===== src/rtl/nasti_lite_burst_reader.sv =====
// Turns NASTI read bursts into one-at-a-time NASTI-Lite single-beat reads and
// reassembles the returned beats into an R burst carrying the original id/user.
module nasti_lite_burst_reader #(
    parameter int ID_WIDTH   = 2,
    parameter int ADDR_WIDTH = 32,
    parameter int DATA_WIDTH = 32,
    parameter int USER_WIDTH = 1
) (
    input  logic                  clk,
    input  logic                  rstn,
    input  logic [ID_WIDTH-1:0]   nasti_ar_id,
    input  logic [ADDR_WIDTH-1:0] nasti_ar_addr,
    input  logic [7:0]            nasti_ar_len,
    input  logic [2:0]            nasti_ar_size,
    input  logic [1:0]            nasti_ar_burst,
    input  logic [2:0]            nasti_ar_prot,
    input  logic [USER_WIDTH-1:0] nasti_ar_user,
    input  logic                  nasti_ar_valid,
    output logic                  nasti_ar_ready,
    output logic [ID_WIDTH-1:0]   nasti_r_id,
    output logic [DATA_WIDTH-1:0] nasti_r_data,
    output logic [1:0]            nasti_r_resp,
    output logic                  nasti_r_last,
    output logic [USER_WIDTH-1:0] nasti_r_user,
    output logic                  nasti_r_valid,
    input  logic                  nasti_r_ready,
    output logic [ADDR_WIDTH-1:0] lite_ar_addr,
    output logic [2:0]            lite_ar_prot,
    output logic                  lite_ar_valid,
    input  logic                  lite_ar_ready,
    input  logic [DATA_WIDTH-1:0] lite_r_data,
    input  logic [1:0]            lite_r_resp,
    input  logic                  lite_r_valid,
    output logic                  lite_r_ready
);

    localparam int BYTES = DATA_WIDTH / 8;
    localparam logic [1:0] BURST_INCR = 2'b01;
    localparam logic [1:0] RESP_SLVERR = 2'b10;

    typedef enum logic [2:0] {S_IDLE, S_AR, S_R, S_DRAIN, S_ERR} state_t;

    state_t                  state, state_nxt;
    logic [7:0]              cnt, len_q;
    logic [2:0]              size_q;
    logic [1:0]              burst_q;
    logic [ADDR_WIDTH-1:0]   cur_addr, step, next_addr;
    logic                    ar_hs, unsupported, slot_free, beat_last;
    logic                    beat_load;
    logic [DATA_WIDTH-1:0]   beat_data;
    logic [1:0]              beat_resp;

    assign ar_hs       = nasti_ar_valid && nasti_ar_ready;
    assign unsupported = nasti_ar_burst[1] || ((32'd1 << nasti_ar_size) > 32'(BYTES));
    assign slot_free   = !nasti_r_valid || nasti_r_ready;
    assign beat_last   = (cnt == len_q);

    // Align then step: beat 0 may be unaligned, every later beat is aligned.
    assign step      = ADDR_WIDTH'(1) << size_q;
    assign next_addr = (cur_addr & ~(step - ADDR_WIDTH'(1))) + step;

    assign lite_ar_addr = cur_addr;

    always_ff @(posedge clk) begin
        if (!rstn) state <= S_IDLE;
        else       state <= state_nxt;
    end

    always_comb begin
        state_nxt      = state;
        nasti_ar_ready = 1'b0;
        lite_ar_valid  = 1'b0;
        lite_r_ready   = 1'b0;
        beat_load      = 1'b0;
        beat_data      = lite_r_data;
        beat_resp      = lite_r_resp;
        case (state)
            S_IDLE: begin
                nasti_ar_ready = 1'b1;
                if (nasti_ar_valid) state_nxt = unsupported ? S_ERR : S_AR;
            end
            S_AR: begin
                lite_ar_valid = 1'b1;
                if (lite_ar_ready) state_nxt = S_R;
            end
            S_R: begin
                lite_r_ready = slot_free;
                if (lite_r_valid && slot_free) begin
                    beat_load = 1'b1;
                    state_nxt = beat_last ? S_DRAIN : S_AR;
                end
            end
            S_DRAIN: begin
                if (nasti_r_valid && nasti_r_ready) state_nxt = S_IDLE;
            end
            S_ERR: begin
                beat_data = '0;
                beat_resp = RESP_SLVERR;
                if (slot_free) begin
                    beat_load = 1'b1;
                    if (beat_last) state_nxt = S_DRAIN;
                end
            end
            default: state_nxt = S_IDLE;
        endcase
    end

    always_ff @(posedge clk) begin
        if (!rstn) begin
            cnt           <= '0;
            len_q         <= '0;
            size_q        <= '0;
            burst_q       <= '0;
            cur_addr      <= '0;
            lite_ar_prot  <= '0;
            nasti_r_id    <= '0;
            nasti_r_user  <= '0;
            nasti_r_data  <= '0;
            nasti_r_resp  <= '0;
            nasti_r_last  <= 1'b0;
            nasti_r_valid <= 1'b0;
        end else begin
            if (ar_hs) begin
                cnt          <= '0;
                len_q        <= nasti_ar_len;
                size_q       <= nasti_ar_size;
                burst_q      <= nasti_ar_burst;
                cur_addr     <= nasti_ar_addr;
                lite_ar_prot <= nasti_ar_prot;
                nasti_r_id   <= nasti_ar_id;
                nasti_r_user <= nasti_ar_user;
            end
            if (nasti_r_ready) nasti_r_valid <= 1'b0;
            // A new beat loading in the same cycle overrides the clear above.
            if (beat_load) begin
                nasti_r_valid <= 1'b1;
                nasti_r_data  <= beat_data;
                nasti_r_resp  <= beat_resp;
                nasti_r_last  <= beat_last;
                cnt           <= cnt + 8'd1;
                if (state == S_R && !beat_last && burst_q == BURST_INCR)
                    cur_addr <= next_addr;
            end
        end
    end

endmodule


===== config.mk =====
export PLATFORM = ihp-sg13g2
export DESIGN_NAME = nasti_lite_burst_reader
export DESIGN_NICKNAME = d
export VERILOG_FILES = /design/src/rtl/nasti_lite_burst_reader.sv
export SDC_FILE = /design/constraint.sdc
export NUM_CORES = 1
export LEC_CHECK = 0
export BUFFER_PORTS_ARGS = -buffer_cell sg13g2_buf_2
export CAP_MARGIN = 20
export CORE_MARGIN = 20
export CORE_UTILIZATION = 55
export CTS_BUF_LIST = sg13g2_buf_4 sg13g2_buf_8
export DETAILED_ROUTE_END_ITERATION = 16
export PLACE_DENSITY_LB_ADDON = 0.15
export SYNTH_ARGS = -nofsm -noshare
export SYNTH_HDL_FRONTEND = slang
export SYNTH_SLANG_ARGS = --single-unit

===== constraint.sdc =====
create_clock -name clk -period 3 [get_ports clk]
set_clock_uncertainty 0.15 [all_clocks]
set_input_delay 0.15 -clock clk [delete_from_list [all_inputs] [get_ports clk]]
set_output_delay 0.15 -clock clk [all_outputs]
set_load 0.005 [all_outputs]

== Word-level counts from Yosys, hierarchy flattened ==
Cells that the tools add are included.
Storage, ports and cells
  register bits: 98
  logic and storage cells: 70
  output and inout port bits: 77
  input port bits: 91
Operators by class
  eq/ne operators: 12
  bitwise gates (word level): 2
  reduce and logical (&&, ||, !) cells: 13
  add/subtract/negate cells: 3
  shift-type cells: 2
  muxes and demuxes: 24
  $lt $le $gt $ge: 1
Operators by type and width (count)
  two-way mux 32 bit: 4
  left shift 1 x 3 -> 32 bit, first input constant: 2
  adder 32 bit: 1
  AND 32 bit: 1
  greater-than comparator 32 x 3 -> 1 bit, second input constant: 1
  NOT 32 bit: 1
  subtractor 32 x 1 -> 32 bit, second input constant: 1
  two-way mux 3 bit: 7
  two-way mux 8 bit: 2
  one-hot mux 3 bit (5 select lines): 1
  != test 2 bit, second input constant: 6
  adder 8 x 1 -> 8 bit, second input constant: 1
  == test 8 bit: 1
  two-way mux 1 bit: 7
  == test 3 x 2 -> 1 bit, second input constant: 2
  AND reduction 6 bit: 1
  logical AND 1 bit: 5
  two-way mux 2 bit: 2
  nonzero test 2 bit: 2
  == test 3 x 1 -> 1 bit, second input constant: 1
  == test 3 bit, second input constant: 1
  zero test 3 bit: 1
  == test 2 x 1 -> 1 bit, second input constant: 1
  zero test 1 bit: 2
  2 further kinds: 3

== Longest topological paths before layout ==
Gate-level depths: netlist (run 1).
  word-level depth: 7
  gate-level depth with buffers: 10

== Worst setup path before layout (run 1) ==
No wires, ideal clock.
  path type: register -> register
  start point: register size_q[0]
  end point: register cur_addr[29] (netlist: lite_ar_addr[29])
  buffers on the path: 4
  stages on the path, launching flop included: 11
  path slack: 1470 ps
  data arrival time: 1254 ps
  library setup time: 126 ps
  cell sequence: dfrbpq_1 -> buf_8 -> o21ai_1 -> a21oi_2 -> or3_1 -> buf_4 -> a21o_1 -> buf_8 -> buf_16 -> a221oi_1 -> a21oi_1
Between the ends
  cells in the longest elaborated chain, start to end: 7
Ends and longest elaborated chain
  start: declaration: line 45  | logic [2:0] size_q;
  start signal: assignment: line 126  | size_q <= nasti_ar_size;
  left shift 1 x 3 -> 32 bit *: line 59  | assign step = ADDR_WIDTH'(1) << size_q;
  subtractor 32 x 1 -> 32 bit: line 60  | assign next_addr = (cur_addr & ~(step - ADDR_WIDTH'(1))) + step;
  NOT 32 bit: line 60
  AND 32 bit: line 60
  adder 32 bit *: line 60
  two-way mux 32 bit *: line 141  | if (state == S_R && !beat_last && burst_q == BURST_INCR)
  two-way mux 32 bit *: line 135  | if (beat_load) begin
  end signal: assignment: line 128  | cur_addr <= nasti_ar_addr;
  end signal: assignment: line 142  | cur_addr <= next_addr;
  end: declaration: line 47  | logic [ADDR_WIDTH-1:0] cur_addr, step, next_addr;
Every way passes the cells marked *; elsewhere a longest branch is shown, timed or not.
A chain may end at the register's enable or synchronous reset.

== Worst setup path after layout (run 1) ==
  start point: input port nasti_r_ready
  end point: register cur_addr[30] (netlist: lite_ar_addr[30])
Between the ends
  cells in the longest elaborated chain, start to end: 5
  elaborated cells on any way between the ends: 6
  those cells by class: mux (4); reduce/logical (2)
Ends and longest elaborated chain
  start: declaration: line 26  | input logic nasti_r_ready,
  logical OR 1 bit *: line 55  | assign slot_free = !nasti_r_valid || nasti_r_ready;
  logical AND 1 bit: line 88  | if (lite_r_valid && slot_free) begin
  two-way mux 1 bit: line 88
  one-hot mux 1 bit (2 select lines) *: line 77  | case (state)
  two-way mux 32 bit *: line 135
Marks and branches as above.

==> results.py, run 1 <==
metrics = {
    "worst_setup_path": {
        "r2r_end": "lite_ar_addr[30]",
        "crit_path_end_kind": "register",
        "path_max_fanout": 8,
        "timing.rr.start": "state[0]",
        "cp-start-kind": "primary input",
        "critical_path_class": "primary input to register",
        "rr_worst_depth": 8,
        "reg2reg_slack_ns": 0.76,
        "required_ns": 3.07,
        "crit_arrival_ns": 2.33,
    },
    "synthesis": {
        "synth_area_leaders": "dfrbpq_1 (45%), a21oi_1 (6.4%), nand2_1 (5.1%)",
        "yosysWarnings": 1,
        "yosys.area.top_type": "dfrbpq_1",
        "synth_cells": 705,
        "synth_cell_types": 33,
        "synth_top_flop_cell": "dfrbpq_1",
        "yosys.area.top_type_share": 0.454,
        "ys_seq_area_frac": 0.454,
        "ys_ff_latch": 98,
        "postSynthAreaPerCell_sq_um": 15.0,
        "synth_area_sq_mm": 0.0106,
    },
    "sta": {
        "fin_tns_setup_ns": 0,
        "min_period_ns": 2.26,
        "drv_fanout": 1,
        "slew_violations": 0,
        "slew_headroom": 0.839,
        "fin_crit_sh": 0.754,
        "grt_setup_unrepaired": "no",
        "setup_viol": 0,
        "worstMarginPinSlew_ns": 0.405,
        "hold_viol_final": 0,
        "fmax_mhz": 442,
    },
    "global_route": {
        "grt_pass1_wl_mm": 42.7,
        "use_metal2": 0.318,
        "grt_pass1_vias": 6337,
        "grt_util_metal3": 0.161,
        "grt_max_degree": 17,
        "use_metal4": 0.00200,
        "grt-busiest-layer": "Metal2",
        "antenna_found_initial": 0,
        "grt_use_total": 0.116,
        "grt_overflow": 0,
    },
    "hold_path": {
        "holdPathEnd": "lite_ar_addr[22]",
        "worstHoldStart": "nasti_ar_addr[22]",
        "whs_path_depth": 4,
        "hold_path.class": "primary input to register",
    },
    "clock_tree": {
        "tritoncts": "done",
        "cts_hold_repair.buffers": 88,
        "clkTransAtPathRegs_ns": 0.04,
        "cts_root_buf": "buf_4",
        "cts-htree-levels": 4,
        "cts_setup_buffers": 0,
        "cts_buffers": 17,
        "postCtsResizedCells": 0,
        "clk_latency_ns": 0.33,
        "cts.sinks": 98,
        "cts_buffer_depth": 2,
    },
    "routing": {
        "drtAntennaViolNets": 0,
        "vias_per_cell": 6.00,
        "wl_per_cell_um": 25.7,
        "drt_pass1_iterations": 5,
        "vias": 6480,
        "initialDrtViolationCount": 408,
        "totalWireLength_mm": 27.7,
        "post-route-drc-count": 0,
    },
    "job": {
        "cap_violations": 0,
    },
    "power_and_ir_drop": {
        "p_per_area_mw_per_mm2": 280,
        "leakage_nw": 345,
        "ir_drop_mv": 10.6,
    },
    "cells_and_area": {
        "antennaDiodeCount": 0,
        "area.growth.synth_to_final_pct": 37.1,
        "multiInputGateArea_sq_mm": 0.00497,
        "seq_area_sq_mm": 0.00480,
        "final_cell_mix": "buf_2 (168), dfrbpq_1 (98), tiehi (98), dlygate4sd3_1 (88)",
        "fill_cells": 743,
        "instances_no_fill": 1080,
        "drive_gt1_frac": 0.178,
        "num-nets-final": 1159,
        "layout_commonest_cell": "buf_2",
    },
    "place": {
        "hpwlAfterDp_mm": 20.4,
        "dp.cells": 961,
        "gp_congestion": 0.561,
        "port_buffers": 167,
    },
    "die": {
        "row_count": 35,
        "ios": 168,
        "dieArea_sq_mm": 0.0319,
        "initial_utilization": 0.578,
        "die_w_um": 179,
        "die_h_um": 179,
        "n_tap_cell": 0,
        "core_sq_mm": 0.0183,
    },
    "outcome": {
        "status": "complete, but fails checks",
        "violations": "fanout limit",
    },
}
[where the power goes]
group	switching, W	internal, W
Clock	0.000341	0.000416
Sequential	0.000157	0.00207
Combinational	0.000603	0.000469
Total	0.00110	0.00296
[cell type report]
class                      instances  area share
clock inverter                    14     0.00526
inverter                          24     0.00901
sequential                        98       0.331
clock buffer                      17      0.0270
timing repair buffer             319       0.236
multi-input combinational        510       0.343
tie                               98      0.0491
[cell usage after synthesis (all sizes together), types with 8 or more instances]
| cell | count |
|---|---|
| dfrbpq | 98 |
| a21oi | 76 |
| nand2 | 75 |
| buf | 72 |
| nor2 | 64 |
| a22oi | 42 |
| o21ai | 38 |
| nand4 | 35 |
| nand3 | 26 |
| nor3 | 25 |
| and2 | 24 |
| inv | 24 |
| a221oi | 16 |
| nor4 | 16 |
| a21o | 15 |
| mux2 | 10 |
| nand2b | 8 |
| xor2 | 8 |
[state kept, by name, summed over array words and instances, names as in the netlist]
name	cells
size_q	3
nasti_r_data	32
nasti_r_resp	2
len_q	8
cnt	8
nasti_r_last	1
lite_ar_addr	32
burst_q	2
nasti_r_user	1
nasti_r_valid	1
nasti_r_id	2
state	3
lite_ar_prot	3
[how the worst max path moves through the flow]
stage	startpoint	to	depth (start not counted)
6_report	nasti_r_ready	lite_ar_addr[30]	9
3_5_place_dp	size_q[2]	lite_ar_addr[25]	9
2_1_floorplan	size_q[0]	lite_ar_addr[29]	10
5_1_grt	nasti_r_ready	lite_ar_addr[30]	9
4_1_cts	state[0]	lite_ar_addr[30]	8
3_3_place_gp	nasti_r_ready	lite_ar_addr[7]	8
[metal layers]
| layer | vias to the layer above | share of wire | wire, um |
|---|---|---|---|
| Metal1 | 3221 | - | - |
| Metal2 | 2949 | 0.54 | 14900 |
| Metal3 | 298 | 0.40 | 11200 |
| Metal4 | 12 | 0.055 | 1530 |
| Metal5 | - | 0.0043 | 120 |
[critical path, cell delays in order]
cell and delay (ns):
dlygate4sd3_1 0.37, buf_2 0.09, nand2b_1 0.13, nand4_1 0.20, a21oi_1 0.38, nand2_1 0.35, nand4_1 0.12, nand4_1 0.13
dlygate4sd3_1 0.41
[kinds of logic after synthesis]
logic type	after synthesis	synth area share
buffers and inverters	96	0.0757
AO/OA/AOI/OAI	187	0.181
flip-flops	98	0.454
AND/OR/NAND/NOR	302	0.256
multiplexers	10	0.0172
other	1	0.000686
XOR/XNOR	11	0.0151
[stage by stage]
| step | instance area [sq um] | power [W] | utilization | hold slack, ns | worst slack, ns |
|---|---|---|---|---|---|
| 2_1_floorplan | 11300 | 0.00286 | - | 0.106 | 1.47 |
| 3_3_place_gp | 12600 | 0.00318 | 0.688 | 0.129 | 1.08 |
| 3_5_place_dp | 12600 | 0.00322 | 0.688 | 0.135 | 0.979 |
| 4_1_cts | 14500 | 0.00405 | 0.793 | 0.0111 | 0.788 |
| 5_1_grt | 14500 | 0.00425 | 0.793 | 0.00684 | 0.621 |
| 6_report | 14500 | 0.00406 | 0.793 | 0.0262 | 0.738 |
No activity file was read; power rests on OpenSTA's default activity.
==> run 2: changes to the inputs <==
CORE_UTILIZATION = 50   (was 55)
clock period = 1.91 ns   (was 3 ns; I/O delays follow)
==> results.py, run 2 (synthesis results as in run 1) <==
metrics = {
    "outcome": {
        "status": "complete, but fails checks",
        "violations": "fanout limit",
    },
    "sta": {
        "min_period_ns": 1.76,
        "drv_fanout": 1,
        "slew_headroom": 0.840,
        "fin_tns_setup_ns": 0,
        "fin_ws_ns": 0.151,
        "fmax_mhz": 568,
        "hold_viol_final": 0,
        "setup_viol": 0,
        "fin_crit_sh": 0.921,
        "worstMarginPinSlew_ns": 0.401,
        "slew_violations": 0,
        "grt_setup_unrepaired": "no",
    },
    "routing": {
        "totalWireLength_mm": 27.5,
        "wl_metal3_mm": 11.5,
        "drtAntennaViolNets": 0,
        "wl_metal4_mm": 1.40,
        "wl_per_cell_um": 25.1,
        "initialDrtViolationCount": 403,
        "post-route-drc-count": 0,
        "wl_metal2_mm": 14.5,
        "drt_pass1_iterations": 4,
        "vias": 6456,
        "vias_per_cell": 5.90,
    },
    "die": {
        "initial_utilization": 0.522,
        "ios": 168,
        "core_sq_mm": 0.0203,
        "n_tap_cell": 0,
        "dieArea_sq_mm": 0.0344,
        "die_h_um": 185,
        "row_count": 37,
        "die_w_um": 185,
    },
    "power_and_ir_drop": {
        "ir_drop_mv": 6.31,
        "p_per_area_mw_per_mm2": 441,
        "leakage_nw": 456,
        "power.total_w": 0.00642,
    },
    "worst_setup_path": {
        "crit_arrival_ns": 1.69,
        "crit_chain": "buf_1, nor2b_1, and2_1, or3_1, a21o_2, buf_1, a221oi_1, nor4_1",
        "cp_common_cell": "buf_1",
        "crit_path_end_kind": "register",
        "cp_slowest_stage_delay_ns": 0.23,
        "cp-start-kind": "register",
        "required_ns": 1.84,
        "critPathBufInv": 2,
        "critPathSlowestCell": "dfrbpq_1",
        "critical_path_class": "register to register",
        "crit_family": "simple AND/OR/NAND/NOR gates",
        "path_max_fanout": 7,
    },
    "cells_and_area": {
        "final_cell_mix": "buf_2 (172), dfrbpq_1 (98), tiehi (98), dlygate4sd3_1 (83), buf_1 (78)",
        "instances_no_fill": 1094,
        "fill_cells": 936,
        "drive_gt1_frac": 0.181,
        "post-route-cell-area_sq_mm": 0.0146,
        "num-nets-final": 1173,
        "layout_commonest_cell": "buf_2",
        "area.growth.synth_to_final_pct": 37.8,
        "antennaDiodeCount": 0,
    },
    "place": {
        "gp_congestion": 0.566,
        "pre_cts_ws_ns": 0.121,
        "dp.cells": 980,
        "hpwlAfterDp_mm": 20.9,
        "place_area_sq_mm": 0.0127,
        "port_buffers": 167,
    },
    "clock_tree": {
        "cts_root_buf": "buf_8",
        "cts_buffers": 17,
        "cts_setup_buffers": 0,
        "cts-htree-levels": 4,
        "cts_buffer_depth": 2,
        "tritoncts": "done",
        "cts.sinks": 98,
        "clk_latency_ns": 0.23,
        "clkTransAtPathRegs_ns": 0.03,
    },
    "global_route": {
        "grt_max_degree": 17,
        "antenna_found_initial": 0,
        "grt_overflow": 0,
        "grt_use_total": 0.107,
        "grt_pass1_vias": 6452,
        "grt_pass1_wl_mm": 42.8,
    },
    "job": {
        "cap_violations": 0,
    },
    "hold_path": {
        "hold_path.class": "primary input to register",
    },
}
## run 2: cell count changes in the layout (fill, tap and decap cells not counted), sizes merged
| cell | before | now |
|---|---|---|
| buf | 248 | 267 |
| dlygate4sd3 | 88 | 83 |
## run 2: worst register-to-register path, delay by kind of cell (launching register included)
family	cells	stage delay [ns]
buffers and inverters	2	0.32
DFF	1	0.23
AOI/OAI and AO/OA	2	0.29
and+or+nand+nor	4	0.62
## run 2: per-layer routing
metal / global-route usage / part of all wire
Metal2: 0.283 / 0.53
Metal3: 0.156 / 0.42
Metal4: 0.00513 / 0.051
Metal5: 0 / 0
## run 2: power breakdown
part	switching [W]	internal, W	total, W
clock	0.000538	0.000671	0.00121
sequential	0.000244	0.00326	0.00350
combinational	0.000955	0.000755	0.00171
## run 2: repair_timing
action / 4_1_cts / 5_1_grt
setup endpoints to repair: 0 / 3
gates resized for setup: 0 / 2
hold buffers: 83 / 0
endpoints found under the hold margin: 82 / 0
## run 2: area by class of cell
cell class	count	area [sq um]	area share
inverters	24	131	0.00896
repair buffers	333	3480	0.239
clock buffers	17	401	0.0275
tie cells	98	711	0.0488
multi-input cells	510	4980	0.341
flip-flops and latches	98	4800	0.329
clock inverters	14	76.2	0.00523
## run 2: worst paths after layout
| check | from | end | slack (ns) | depth (start not counted) |
|---|---|---|---|---|
| max | size_q[2] | lite_ar_addr[25] | 0.15 | 8 |
| min reg2reg | nasti_r_resp[1] | nasti_r_resp[1] | 0.15 | 2 |
| min | nasti_ar_valid | lite_ar_addr[25] | 0.02 | 3 |
| max reg2reg | size_q[2] | lite_ar_addr[25] | 0.15 | 8 |
## run 2: per-stage QoR
| stage | hold slack, ns | util |
|---|---|---|
| global route | 0.00944 | 0.719 |
| detailed placement | 0.128 | 0.628 |
| finish | 0.0159 | 0.719 |
| floorplan | 0.0513 | - |
| CTS | 0.000542 | 0.719 |
| global placement | 0.116 | 0.628 |
